===== config.mk =====
export PLATFORM = ihp-sg13g2
export DESIGN_NAME = dmem_arbiter
export DESIGN_NICKNAME = d
export VERILOG_FILES = /design/src/rtl/dmem_arbiter_pkg.sv /design/src/rtl/dmem_arbiter.sv
export SDC_FILE = /design/constraint.sdc
export NUM_CORES = 1
export LEC_CHECK = 0
export BUFFER_PORTS_ARGS = -buffer_cell sg13g2_buf_4
export CORE_MARGIN = 25
export CORE_UTILIZATION = 46
export DETAILED_ROUTE_END_ITERATION = 10
export PLACE_DENSITY = 0.78
export SYNTH_ARGS = -nofsm -noshare
export SYNTH_HDL_FRONTEND = slang
export SYNTH_SLANG_ARGS = --single-unit

===== constraint.sdc =====
create_clock -name clock -period 1.18 [get_ports clock]
set_input_delay 0.059 -clock clock [delete_from_list [all_inputs] [get_ports clock]]
set_output_delay 0.059 -clock clock [all_outputs]
set_load 0.01 [all_outputs]

===== src/rtl/dmem_arbiter_pkg.sv =====
// Shared types and helpers for the data-memory arbiter.
// Holds the FSM encoding, owner codes, default geometry and the address checker.
package dmem_pkg;

  typedef enum logic [1:0] {
    IDLE   = 2'd0,
    ACCESS = 2'd1,
    RESP   = 2'd2
  } state_t;

  localparam logic OWN_CPU = 1'b0;
  localparam logic OWN_DBG = 1'b1;

  localparam int DEF_DEPTH  = 1024;
  localparam int DEF_DATA_W = 64;

  // An access is rejected when it is not doubleword aligned or falls past the array.
  function automatic logic addr_err(input logic [63:0] addr, input logic [63:0] depth);
    addr_err = (addr[2:0] != 3'd0) || ((addr >> 3) >= depth);
  endfunction

endpackage


===== src/rtl/dmem_arbiter.sv =====
// Two-requester arbiter (pipeline MEM stage and loader/debug port) for the single
// data-memory port, with address checking, mem_ack timeout and cpu stall generation.
module dmem_arbiter
  import dmem_pkg::*;
#(
  parameter int DEPTH    = DEF_DEPTH,
  parameter int DATA_W   = DEF_DATA_W,
  parameter int ADDR_W   = 64,
  parameter int MAX_WAIT = 4,
  parameter int TIMEOUT  = 16
) (
  input  logic                     clock,
  input  logic                     reset,
  input  logic                     cpu_req,
  input  logic                     cpu_we,
  input  logic [ADDR_W-1:0]        cpu_addr,
  input  logic [DATA_W-1:0]        cpu_wdata,
  output logic [DATA_W-1:0]        cpu_rdata,
  output logic                     cpu_ack,
  output logic                     cpu_err,
  output logic                     cpu_stall,
  input  logic                     dbg_req,
  input  logic                     dbg_we,
  input  logic [ADDR_W-1:0]        dbg_addr,
  input  logic [DATA_W-1:0]        dbg_wdata,
  output logic [DATA_W-1:0]        dbg_rdata,
  output logic                     dbg_ack,
  output logic                     dbg_err,
  output logic                     mem_req,
  output logic                     mem_we,
  output logic [$clog2(DEPTH)-1:0] mem_idx,
  output logic [DATA_W-1:0]        mem_wdata,
  input  logic [DATA_W-1:0]        mem_rdata,
  input  logic                     mem_ack
);

  localparam int IDX_W = $clog2(DEPTH);
  localparam int WC_W  = $clog2(MAX_WAIT + 1);
  localparam int TC_W  = $clog2(TIMEOUT + 1);

  state_t              r_state;
  logic                r_busy;
  logic                r_owner;
  logic                r_we;
  logic [ADDR_W-1:0]   r_addr;
  logic [DATA_W-1:0]   r_wdata;
  logic [WC_W-1:0]     r_wait_cnt;
  logic [TC_W-1:0]     r_tmo_cnt;
  logic                r_mem_req;
  logic                r_cpu_ack;
  logic                r_cpu_err;
  logic [DATA_W-1:0]   r_cpu_rdata;
  logic                r_dbg_ack;
  logic                r_dbg_err;
  logic [DATA_W-1:0]   r_dbg_rdata;

  state_t              w_next_state;
  logic                w_grant;
  logic                w_grant_dbg;
  logic                w_addr_err;
  logic                w_resp;
  logic                w_resp_err;
  logic [DATA_W-1:0]   w_resp_data;

  assign w_addr_err = addr_err(64'(r_addr), 64'(DEPTH));
  assign w_resp     = (w_next_state == RESP);

  // Next-state, grant decision and response payload.
  // IDLE with r_busy set is the one-cycle address-check slot after a grant.
  always_comb begin
    w_next_state = r_state;
    w_grant      = 1'b0;
    w_grant_dbg  = 1'b0;
    w_resp_err   = 1'b0;
    w_resp_data  = '0;
    case (r_state)
      IDLE: begin
        if (!r_busy) begin
          if (cpu_req && dbg_req) begin
            w_grant     = 1'b1;
            w_grant_dbg = (r_wait_cnt == WC_W'(MAX_WAIT));
          end else if (cpu_req) begin
            w_grant     = 1'b1;
          end else if (dbg_req) begin
            w_grant     = 1'b1;
            w_grant_dbg = 1'b1;
          end else begin
            w_grant     = 1'b0;
          end
        end else if (w_addr_err) begin
          w_next_state = RESP;
          w_resp_err   = 1'b1;
        end else begin
          w_next_state = ACCESS;
        end
      end
      ACCESS: begin
        // mem_ack takes priority over the timeout terminal count
        if (mem_ack) begin
          w_next_state = RESP;
          w_resp_data  = r_we ? '0 : mem_rdata;
        end else if (r_tmo_cnt == TC_W'(TIMEOUT - 1)) begin
          w_next_state = RESP;
          w_resp_err   = 1'b1;
        end else begin
          w_next_state = ACCESS;
        end
      end
      RESP: begin
        w_next_state = IDLE;
      end
      default: begin
        w_next_state = IDLE;
      end
    endcase
  end

  // State, latched payload, counters and registered outputs.
  always_ff @(posedge clock) begin
    if (reset) begin
      r_state     <= IDLE;
      r_busy      <= 1'b0;
      r_owner     <= OWN_CPU;
      r_we        <= 1'b0;
      r_addr      <= '0;
      r_wdata     <= '0;
      r_wait_cnt  <= '0;
      r_tmo_cnt   <= '0;
      r_mem_req   <= 1'b0;
      r_cpu_ack   <= 1'b0;
      r_cpu_err   <= 1'b0;
      r_cpu_rdata <= '0;
      r_dbg_ack   <= 1'b0;
      r_dbg_err   <= 1'b0;
      r_dbg_rdata <= '0;
    end else begin
      r_state   <= w_next_state;
      r_busy    <= w_grant;
      r_mem_req <= (w_next_state == ACCESS);
      r_tmo_cnt <= ((r_state == ACCESS) && (w_next_state == ACCESS)) ?
                   r_tmo_cnt + TC_W'(1) : '0;

      if (w_grant) begin
        r_owner <= w_grant_dbg ? OWN_DBG : OWN_CPU;
        r_we    <= w_grant_dbg ? dbg_we : cpu_we;
        r_addr  <= w_grant_dbg ? dbg_addr : cpu_addr;
        r_wdata <= w_grant_dbg ? dbg_wdata : cpu_wdata;
      end

      // Count cpu grants that made a waiting dbg requester sit out
      if (w_grant && w_grant_dbg) begin
        r_wait_cnt <= '0;
      end else if (w_grant && dbg_req) begin
        r_wait_cnt <= (r_wait_cnt == WC_W'(MAX_WAIT)) ? r_wait_cnt : r_wait_cnt + WC_W'(1);
      end else if ((r_state == IDLE) && !dbg_req) begin
        r_wait_cnt <= '0;
      end

      r_cpu_ack   <= w_resp && (r_owner == OWN_CPU);
      r_cpu_err   <= w_resp && (r_owner == OWN_CPU) && w_resp_err;
      r_cpu_rdata <= (w_resp && (r_owner == OWN_CPU)) ? w_resp_data : '0;
      r_dbg_ack   <= w_resp && (r_owner == OWN_DBG);
      r_dbg_err   <= w_resp && (r_owner == OWN_DBG) && w_resp_err;
      r_dbg_rdata <= (w_resp && (r_owner == OWN_DBG)) ? w_resp_data : '0;
    end
  end

  assign cpu_ack   = r_cpu_ack;
  assign cpu_err   = r_cpu_err;
  assign cpu_rdata = r_cpu_rdata;
  assign dbg_ack   = r_dbg_ack;
  assign dbg_err   = r_dbg_err;
  assign dbg_rdata = r_dbg_rdata;
  assign cpu_stall = cpu_req & ~r_cpu_ack;

  assign mem_req   = r_mem_req;
  assign mem_we    = r_we & r_mem_req;
  assign mem_idx   = r_addr[IDX_W+2:3];
  assign mem_wdata = r_wdata;

endmodule


==> metrics.csv, run 1 <==
stage,metric,value,unit
run_status,status,"finished, violations left",
run_status,failing checks,negative setup slack,
clock_tree,TritonCTS clock tree,built,
yosys,post-synth top area cell,dfrbpq_1,
floorplan,Die X,277,um
worst_setup_path,Top Family by Delay on Critical Path,buffers and inverters,
power_and_ir_drop,PwrDens,638,mW/mm^2
drt,TritonRoute pass-1 iters,5,
yosys,Seq cells post-synth,273,
clock_tree,clk slew on worst S/H paths,30,ps
grt,initial antenna violation count,0,
worst_setup_path,kind of critical path,reg2reg,
worst_setup_path,CP Max Fanout,3,
job,max-cap violation count,0,
drt,routed wire length,79900,um
clock_tree,clk buf depth,3,
yosys,dominant synthesized flop cell,dfrbpq_1,
placed_design,post-detail-place hpwl,54100,um
drt,Avg WL per Cell,34.1,um
floorplan,Total Die Area,0.0766,sq mm
drt,Final ANT Viol Nets,0,
floorplan,number of top-level pins,536,
power_and_ir_drop,Net Sw Frac,18.3,%
yosys,register area share after synthesis,56.5,%
clock_tree,# clock sinks,273,
timing,max-fanout violation count,0,
timing,fin worst setup slack,-61.4,ps
power_and_ir_drop,leakage power,1.15,uW
placed_design,IO Port Bufs,535,
yosys,ranking of synthesized cells by area,"dfrbpq_1 (57%), mux2_2 (7.5%), inv_1 (6.1%)",
grt,Tot GR Track Use,12.3,%
worst_setup_path,CP cell instances,nor3_2 > buf_2 > buf_1 > buf_1 > buf_1 > buf_1 > buf_1 > buf_1 > buf_1 > nand2b_1 > a21oi_1 > nor2_1,
clock_tree,CTS buffer count,44,
cells_and_area,Layout area overhead,69.8,%
yosys,cell area after synthesis,0.0237,sq mm
clock_tree,clock root buffer,buf_8,
yosys,main combinational cell family by area after synthesis,buffers and inverters,
power_and_ir_drop,Clk pwr share,33.5,%
drt,Vias/cell,5.22,
timing,Slew HR,91.4,%
yosys,"Distinct cells, synth",32,
cells_and_area,n_diodes,0,
timing,Peak Freq,806,MHz
floorplan,core area,0.0504,sq mm
power_and_ir_drop,peak supply drop,0.0124,V
floorplan,row count,59,
worst_setup_path,critical path's most frequent cell,buf_1,
clock_tree,worst skew pair latency,310,ps
grt,largest net degree at the start of global routing,9,
power_and_ir_drop,Sequential Power Share,52.1,%
clock_tree,# H-tree levels,3,
cells_and_area,final core utilization,79.7,%
worst_setup_path,max incr delay on CP,180,ps
cells_and_area,share of layout cells above drive strength 1,39.6,%
yosys,Commonest cells post-synth,"dfrbpq_1 (273), inv_1 (265), and2_1 (133)",
placed_design,dpl ws,-301,ps
yosys,top-count cell post-synth,dfrbpq_1,
worst_setup_path,CP Launch Type,register,
floorplan,Well Taps,0,
timing,Final Cycle Share,105,%
timing,fin. max-slew vios,0,
drt,1st-iter DRT viols,657,
power_and_ir_drop,Logic pwr share,14.5,%
worst_setup_path,CP arrival,1430,ps
timing,post-layout min period,1240,ps
worst_hold_path,type of the most critical hold path,in2reg,
yosys,Simple-Gate Fraction of Synth Area,7.49,%
yosys,Synth warnings,1,
cells_and_area,post-layout net count,2663,
yosys,top-area cell type share of the netlist area,56.5,%
drt,DRC,0,
worst_setup_path,"slowest stage cell, crit path",dfrbpq_2,
yosys,post-synthesis xor/xnor area fraction,0.184,%
worst_setup_path,Crit path required time,1370,ps
grt,"Remaining Overflow, GRT",0,
power_and_ir_drop,switching power,4700,uW
yosys,mux cell area share after synthesis,10.7,%
worst_setup_path,Buf/Inv on CP,8,
timing,# setup viols final,24,
yosys,syn_area_per_cell,19.4,sq um
yosys,Compound-Gate Fraction of Synth Area,12.5,%
floorplan,initial core utilization,46.9,%
timing,RSZ-0062 raised after global routing,yes,
placed_design,Final GP Congestion,0.649,
worst_setup_path,CP endpoint kind,register,
yosys,post-synthesis cell count,1217,
timing,Fin. Hold Viols,0,
power_and_ir_drop,Cell Int Power,21000,uW
floorplan,Die H,277,um
grt,vias in the first global route,12400,
drt,routed vias,12200,
timing,skew final,14.2,ps
timing,Worst Max-Slew Pin Slew,216,ps
grt,first-pass GRT wire length,104000,um
==> worst min-delay path: stages <==
cell	delay (ps)
buf_4	60
inv_1	30
mux2_2	100
a21oi_2	50
==> placed cells by master (no fill, tap or decap), types with 2 or more instances in the layout <==
cell type / netlist / final
buf_4: 4 / 541
inv_1: 265 / 265
and2_2: 0 / 3
nor4_1: 13 / 10
nand2_1: 7 / 4
a21oi_2: 89 / 110
nor3_1: 5 / 2
nor3_2: 3 / 6
nand2_2: 1 / 4
a21o_1: 2 / 2
nand2b_1: 3 / 3
nor2_1: 12 / 11
mux2_1: 41 / 41
xor2_1: 2 / 2
a21oi_1: 47 / 26
nor4_2: 1 / 4
buf_1: 24 / 76
buf_16: 10 / 72
tiehi: 1 / 273
buf_2: 14 / 31
mux2_2: 89 / 89
and2_1: 133 / 130
or2_2: 2 / 2
nand3_1: 3 / 3
dlygate4sd3_1: 0 / 154
buf_8: 31 / 60
dfrbpq_1: 273 / 270
o21ai_1: 132 / 132
nand4_1: 4 / 4
dfrbpq_2: 0 / 3
==> what timing repair did <==
item	in CTS	in global routing
gates resized for setup	33	139
hold buffers	127	27
endpoints found under the setup margin	216	222
endpoints found under the hold margin	173	20
setup buffers	8	31
pin swaps	12	122
==> final timing paths <==
| kind | start | end | slack [ps] | cells after the start |
|---|---|---|---|---|
| worst max register to register | mem_req | r_owner | -60 | 12 |
| worst min-delay path | cpu_wdata[54] | mem_wdata[54] | 20 | 4 |
| worst max-delay path | mem_req | r_owner | -60 | 12 |
| worst min register to register | r_tmo_cnt[4] | r_tmo_cnt[4] | 280 | 2 |
==> metrics by stage <==
stage	std cells	cell area (sq um)	total power [uW]	TNS [ps]	hold WS (ps)
after floorplan	1489	25600	14800	0	146
after global placement	2097	33700	16200	-3700	212
after detailed placement	2098	33700	16200	-7720	213
after CTS	2284	38100	24900	-480	0.187
after global routing	2341	40200	26200	-6500	-5.53
final	2341	40200	25600	-396	22.3
==> cells by family after synthesis <==
logic type	after synthesis
multiplexers	130
AND/OR/NAND/NOR	191
XOR/XNOR	3
flip-flops	273
buffers and inverters	348
AO/OA/AOI/OAI	271
other	1
==> layout make-up <==
cell class / instances / area [sq um]
flip-flops and latches: 273 / 13400
tie cells: 273 / 1980
fillers: 1649 / 10200
multi-input cells: 595 / 7480
repair buffers: 884 / 13800
clock buffers: 50 / 2070
clock inverters: 1 / 5.44
inverters: 265 / 1440
==> registers in the layout (all words and copies together), names as in the netlist, 3 cells and up <==
name	flops
cpu_rdata	64
dbg_rdata	64
mem_wdata	64
r_addr	64
r_tmo_cnt	5
r_wait_cnt	3
==> power groups by stage <==
| stage | clock network [uW] | registers [uW] | logic (uW) |
|---|---|---|---|
| floorplan | 0 | 13400 | 1400 |
| global placement | 0 | 13400 | 2740 |
| detailed placement | 0 | 13400 | 2790 |
| CTS | 8450 | 13300 | 3130 |
| global route | 8910 | 13400 | 3940 |
| finish | 8580 | 13400 | 3710 |
==> metal layers <==
layer / vias to the layer above / routed length (um) / global-route usage (%)
Metal4: 8 / 2890 / 0.419
Metal5: - / 72 / 0
Metal2: 5775 / 40900 / 29.1
Metal1: 6051 / - / -
Metal3: 375 / 36100 / 20.6
(Power assumes the default switching activity.)
==> inputs of run 2 (changes only) <==
Settings changed: CORE_UTILIZATION 46 to 55, PLACE_DENSITY 0.78 to 0.87.
Clock period 1.18 ns to 1.6 ns, I/O delays scaled along.
==> run 2 against run 1 <==
Compared with the run above:
- the run now ends clean
- sequential cell count unchanged
- utilization increased by 6.3 points
- non-clock buffer count decreased by 135
- clock skew increased by 1.6 ps
- wire length decreased by 1.6%
- design area decreased by 9.7%
- via count decreased by 1.0%
- largest cell class is now flip-flops and latches
==> metrics.csv, run 2 (synthesis gave the netlist of run 1 again) <==
stage,metric,value,unit,change
timing,final hold slack,30.5,ps,+8.23 ps
drt,1st-iter DRT viols,1031,,+57%
drt,routed vias,12100,,-1.0%
drt,uppermost layer routed,Metal5,,
power_and_ir_drop,Net Sw Frac,18.4,%,+0.076 points
clock_tree,clk buf depth,3,,unchanged
floorplan,number of top-level pins,536,,unchanged
run_status,status,"complete, no violations",,
floorplan,row count,54,,-8.5%
timing,Worst Max-Slew Pin Slew,313,ps,+96.1 ps
power_and_ir_drop,Sequential Power Share,53.7,%,+1.6 points
floorplan,Well Taps,0,,unchanged
power_and_ir_drop,switching power,3370,uW,-28%
worst_setup_path,max incr delay on CP,230,ps,+50 ps
power_and_ir_drop,Clk pwr share,34.7,%,+1.2 points
worst_setup_path,CP cell instances,nor3_2 > nor2b_2 > buf_2 > buf_2 > buf_2 > buf_2 > buf_1 > o21ai_1 > a21oi_1,,
clock_tree,TritonCTS clock tree,built,,
drt,DRC,0,,unchanged
drt,wire length on Metal4,4580,um,+59%
worst_setup_path,Crit path required time,1780,ps,+410 ps
worst_setup_path,critical path's most frequent cell,buf_2,,
power_and_ir_drop,PwrDens,505,mW/mm^2,-21%
drt,TritonRoute pass-1 iters,5,,unchanged
clock_tree,worst skew pair latency,320,ps,about the same
drt,WL Metal3,34100,um,-5.6%
placed_design,Final GP Congestion,0.652,,+0.39%
worst_setup_path,Reg-to-Reg Start,mem_req,,
worst_setup_path,Critical path origin,mem_req,,
grt,vias in the first global route,12500,,+0.65%
cells_and_area,n_diodes,0,,unchanged
worst_setup_path,CP Launch Type,register,,
floorplan,core area,0.0422,sq mm,-16%
power_and_ir_drop,peak supply drop,0.0163,V,+32%
grt,initial antenna violation count,0,,unchanged
grt,largest net degree at the start of global routing,9,,unchanged
timing,Final Cycle Share,96.3,%,-8.9 points
clock_tree,clk slew on worst S/H paths,30,ps,about the same
placed_design,IO Port Bufs,535,,unchanged
worst_setup_path,CP endpoint kind,register,,
floorplan,Die X,257,um,-7.0%
clock_tree,CTS buffer count,44,,unchanged
power_and_ir_drop,leakage power,0.790,uW,-31%
worst_setup_path,kind of critical path,reg2reg,,
placed_design,post-detail-place hpwl,55100,um,+1.8%
cells_and_area,"commonest non-fill, non-tap cell in the layout",buf_4,,
drt,DRT Metal2 WL,39900,um,-2.3%
floorplan,Die H,257,um,-7.0%
timing,post-layout min period,1540,ps,+299 ps
floorplan,Total Die Area,0.0663,sq mm,-14%
grt,first-pass GRT wire length,110000,um,+5.6%
drt,Final ANT Viol Nets,0,,unchanged
drt,Vias/cell,5.48,,+5.0%
grt,"Remaining Overflow, GRT",0,,unchanged
clock_tree,clock root buffer,buf_8,,
drt,Avg WL per Cell,35.6,um,+4.4%
drt,routed wire length,78600,um,-1.6%
grt,Tot GR Track Use,15.3,%,+3.0 points
worst_setup_path,CP Max Fanout,8,,+5
timing,max-fanout violation count,0,,unchanged
cells_and_area,post-layout net count,2528,,-5.1%
power_and_ir_drop,Cell Int Power,15000,uW,-29%
clock_tree,# H-tree levels,3,,unchanged
worst_hold_path,origin of the worst min-delay path,dbg_wdata[6],,
cells_and_area,share of layout cells above drive strength 1,36.9,%,-2.7 points
timing,Slew HR,87.5,%,-3.8 points
worst_setup_path,CP arrival,1720,ps,+290 ps
power_and_ir_drop,Logic pwr share,11.6,%,-2.9 points
cells_and_area,most frequent cells in the layout,"buf_4 (537), dfrbpq_1 (273), tiehi (273)",,
clock_tree,# clock sinks,273,,unchanged
timing,fin. max-slew vios,0,,unchanged
cells_and_area,Layout area overhead,53.4,%,
timing,Fin. Hold Viols,0,,unchanged
job,max-cap violation count,0,,unchanged
worst_setup_path,"slowest stage cell, crit path",dfrbpq_1,,
floorplan,initial core utilization,56.0,%,+9.1 points
timing,# setup viols final,0,,-100%
worst_hold_path,type of the most critical hold path,in2reg,,
timing,Sum Neg Setup Slack,0,ps,+396 ps
timing,Peak Freq,649,MHz,-19%
timing,skew final,15.7,ps,+1.55 ps
run 2: per-stage QoR:
stage	utilization, %	cell area, sq um	instances	setup slack (ps)	power (uW)
after floorplan	-	25600	1489	442	10900
after global placement	78.3	33100	2082	219	11700
after detailed placement	78.4	33100	2086	-21.0	11800
after CTS	85.8	36200	2202	47.3	18100
after global routing	86.0	36300	2206	-14.5	18700
final	86.0	36300	2206	59.2	18300
run 2: layer usage:
layer / vias to the layer above / track usage [%]
Metal1: 5772 / -
Metal2: 5766 / 38.4
Metal3: 539 / 23.1
Metal4: 8 / 1.39
Metal5: - / 0
run 2: cell type report:
type / count / area [sq um]
sequential: 273 / 13400
timing repair buffer: 749 / 10100
multi-input combinational: 595 / 7300
fill: 1194 / 5930
clock buffer: 50 / 2070
tie: 273 / 1980
inverter: 265 / 1440
clock inverter: 1 / 5.44
run 2: path summary, 6_finish.rpt:
path | slack, ps | to | cells past startpoint
max | 60 | mem_wdata[12] | 9
min reg2reg | 310 | r_tmo_cnt[4] | 2
min | 30 | mem_wdata[6] | 4
max reg2reg | 60 | mem_wdata[12] | 9
run 2: timing repair:
| item | in CTS | in global routing |
|---|---|---|
| hold buffers | 65 | 0 |
| endpoints found under the setup margin | 26 | 56 |
| pin swaps | 0 | 2 |
| gates resized for setup | 5 | 3 |
| setup buffers | 0 | 4 |
| hold endpoints to repair | 130 | 0 |
run 2: power by group through the flow:
stage | logic [uW] | clock network (uW) | registers [uW]
2_1_floorplan | 1030 | 0 | 9900
3_3_place_gp | 1850 | 0 | 9900
3_5_place_dp | 1900 | 0 | 9910
4_1_cts | 2040 | 6220 | 9850
5_1_grt | 2280 | 6550 | 9870
6_report | 2120 | 6360 | 9850
run 2: critical path: cells and delay by family (launching register included):
family,cells,cell delay [ps]
flops,1,230
simple gates,2,320
buf+inv,5,710
compound gates,2,160
==> inputs of run 3 (changes only) <==
Settings changed: REMOVE_ABC_BUFFERS from default to 1.
==> run 3 against run 2 <==
Compared with the run above:
- non-clock buffer count down 26
- combinational power decreased by 2%
- sequential power barely moved
- final cell count shrank 1.2%
- critical path depth decreased by 2
- global-route usage shrank 1.2 points
- sequential share of layout area up 0.13 points
- total power shrank 0.66%
- critical path type unchanged
==> metrics.csv, run 3 (synthesis gave the netlist of run 1 again) <==
stage,metric,value,unit,change
timing,Peak Freq,705,MHz,+8.6%
timing,fin. max-slew vios,0,,unchanged
worst_hold_path,type of the most critical hold path,in2reg,,
cells_and_area,Layout area overhead,52.9,%,
clock_tree,CTS buffer count,44,,unchanged
drt,routed vias,11300,,-6.6%
timing,post-layout min period,1420,ps,-122 ps
cells_and_area,post-route cell area,0.0362,sq mm,-0.35%
timing,Worst Max-Slew Pin Slew,261,ps,-52.0 ps
clock_tree,TritonCTS clock tree,built,,
grt,first-pass GRT wire length,101000,um,-8.0%
run_status,status,"complete, no violations",,
floorplan,core area,0.0422,sq mm,unchanged
drt,TritonRoute pass-1 iters,4,,-1
clock_tree,# H-tree levels,3,,unchanged
job,max-cap violation count,0,,unchanged
drt,routed wire length,72200,um,-8.1%
drt,1st-iter DRT viols,583,,-43%
power_and_ir_drop,peak supply drop,0.00711,V,-56%
timing,Final Cycle Share,88.6,%,-7.7 points
grt,"Remaining Overflow, GRT",0,,unchanged
timing,skew final,9.93,ps,-5.79 ps
floorplan,initial core utilization,56.0,%,unchanged
floorplan,Die X,257,um,unchanged
placed_design,Final GP Congestion,0.654,,+0.37%
clock_tree,clk buf depth,3,,unchanged
drt,Avg WL per Cell,33.1,um,-7.0%
drt,WL Metal3,34500,um,+1.1%
worst_setup_path,CP endpoint kind,register,,
cells_and_area,most frequent cells in the layout,"buf_4 (538), dfrbpq_1 (273), tiehi (273)",,
power_and_ir_drop,PwrDens,503,mW/mm^2,-0.31%
grt,vias in the first global route,12000,,-3.6%
power_and_ir_drop,total power,18200,uW,-0.66%
timing,max-fanout violation count,0,,unchanged
worst_hold_path,Worst Hold Depth,4,,unchanged
floorplan,row count,54,,unchanged
worst_setup_path,CP Max Fanout,8,,unchanged
placed_design,IO Port Bufs,535,,unchanged
floorplan,Well Taps,0,,unchanged
floorplan,Die H,257,um,unchanged
timing,Slew HR,89.6,%,+2.1 points
worst_setup_path,Worst Reg-to-Reg Cells,7,,-2
drt,Vias/cell,5.18,,-5.4%
placed_design,post-detail-place hpwl,54100,um,-1.8%
placed_design,DP Area,0.0330,sq mm,-0.21%
cells_and_area,final core utilization,85.7,%,-0.31 points
cells_and_area,post-layout net count,2502,,-1.0%
drt,DRT Metal2 WL,35800,um,-10%
timing,# setup viols final,0,,unchanged
cells_and_area,fillers,1278,,+7.0%
cells_and_area,n_diodes,0,,unchanged
worst_setup_path,Crit path required time,1770,ps,about the same
worst_setup_path,CP arrival,1590,ps,-130 ps
cells_and_area,share of layout cells above drive strength 1,36.8,%,-0.11 points
timing,RSZ-0062 raised after global routing,no,,
grt,initial antenna violation count,0,,unchanged
floorplan,number of top-level pins,536,,unchanged
grt,largest net degree at the start of global routing,9,,unchanged
power_and_ir_drop,leakage power,0.783,uW,-0.97%
cells_and_area,Sequential Area,0.0134,sq mm,unchanged
clock_tree,# clock sinks,273,,unchanged
worst_setup_path,kind of critical path,reg2reg,,
clock_tree,worst skew pair latency,310,ps,about the same
timing,Fin. Hold Viols,0,,unchanged
clock_tree,clk slew on worst S/H paths,30,ps,about the same
grt,Tot GR Track Use,14.1,%,-1.2 points
drt,Final ANT Viol Nets,0,,unchanged
cells_and_area,"commonest non-fill, non-tap cell in the layout",buf_4,,
drt,DRC,0,,unchanged
floorplan,Total Die Area,0.0663,sq mm,unchanged
drt,wire length on Metal4,1990,um,-57%
clock_tree,clock root buffer,buf_8,,
cells_and_area,multi-input logic area,0.00730,sq mm,about the same
worst_setup_path,CP Launch Type,register,,
-- run 3: worst max-delay path, cell delays in order, from the launching register on --
cell and delay (ps):
dfrbpq_1 220, nor3_2 170, nand2_2 100, a21oi_2 140
buf_8 130, buf_1 210, mux2_1 220, a21oi_1 90
-- run 3: final timing paths --
kind,slack [ps],endpoint,from
setup / recovery,180,mem_wdata[20],mem_req
hold / removal,30,mem_wdata[63],dbg_wdata[63]
setup reg to reg,180,mem_wdata[20],mem_req
hold reg to reg,300,r_tmo_cnt[4],r_tmo_cnt[4]
-- run 3: cell type report --
class,instances,share of cell area (%)
Sequential cell,273,37.0
Timing Repair Buffer,723,27.6
Multi-Input combinational cell,595,20.2
Tie cell,273,5.48
Clock inverter,1,0.0150
Clock buffer,50,5.73
Inverter,265,3.99
-- run 3: routing by layer --
| metal | vias to the layer above | track usage, % | share of wire, % |
|---|---|---|---|
| Metal5 | - | 0 | 0.0042 |
| Metal3 | 276 | 23.6 | 48 |
| Metal1 | 5723 | - | - |
| Metal2 | 5290 | 33.1 | 50 |
| Metal4 | 4 | 0.441 | 2.8 |
-- run 3: repair_timing --
item	CTS	global route
hold endpoints to repair	130	0
gates resized for setup	0	1
hold buffers	65	0
setup buffers	0	0
endpoints found under the setup margin	0	5
-- run 3: power breakdown --
part / total [uW] / internal [uW] / switching [uW]
clock network: 6280 / 4120 / 2160
logic: 2080 / 1140 / 939
registers: 9840 / 9700 / 148
total: 18200 / 15000 / 3250
-- run 3: stage by stage --
step	TNS [ps]	setup slack [ps]	hold slack, ps	std cells
CTS	0	145	11.5	2180
detailed placement	0	189	235	2064
finish	0	182	32.3	2180
global placement	0	218	233	2064
floorplan	-833300	-6010	136	1406
global route	0	77.8	8.47	2180
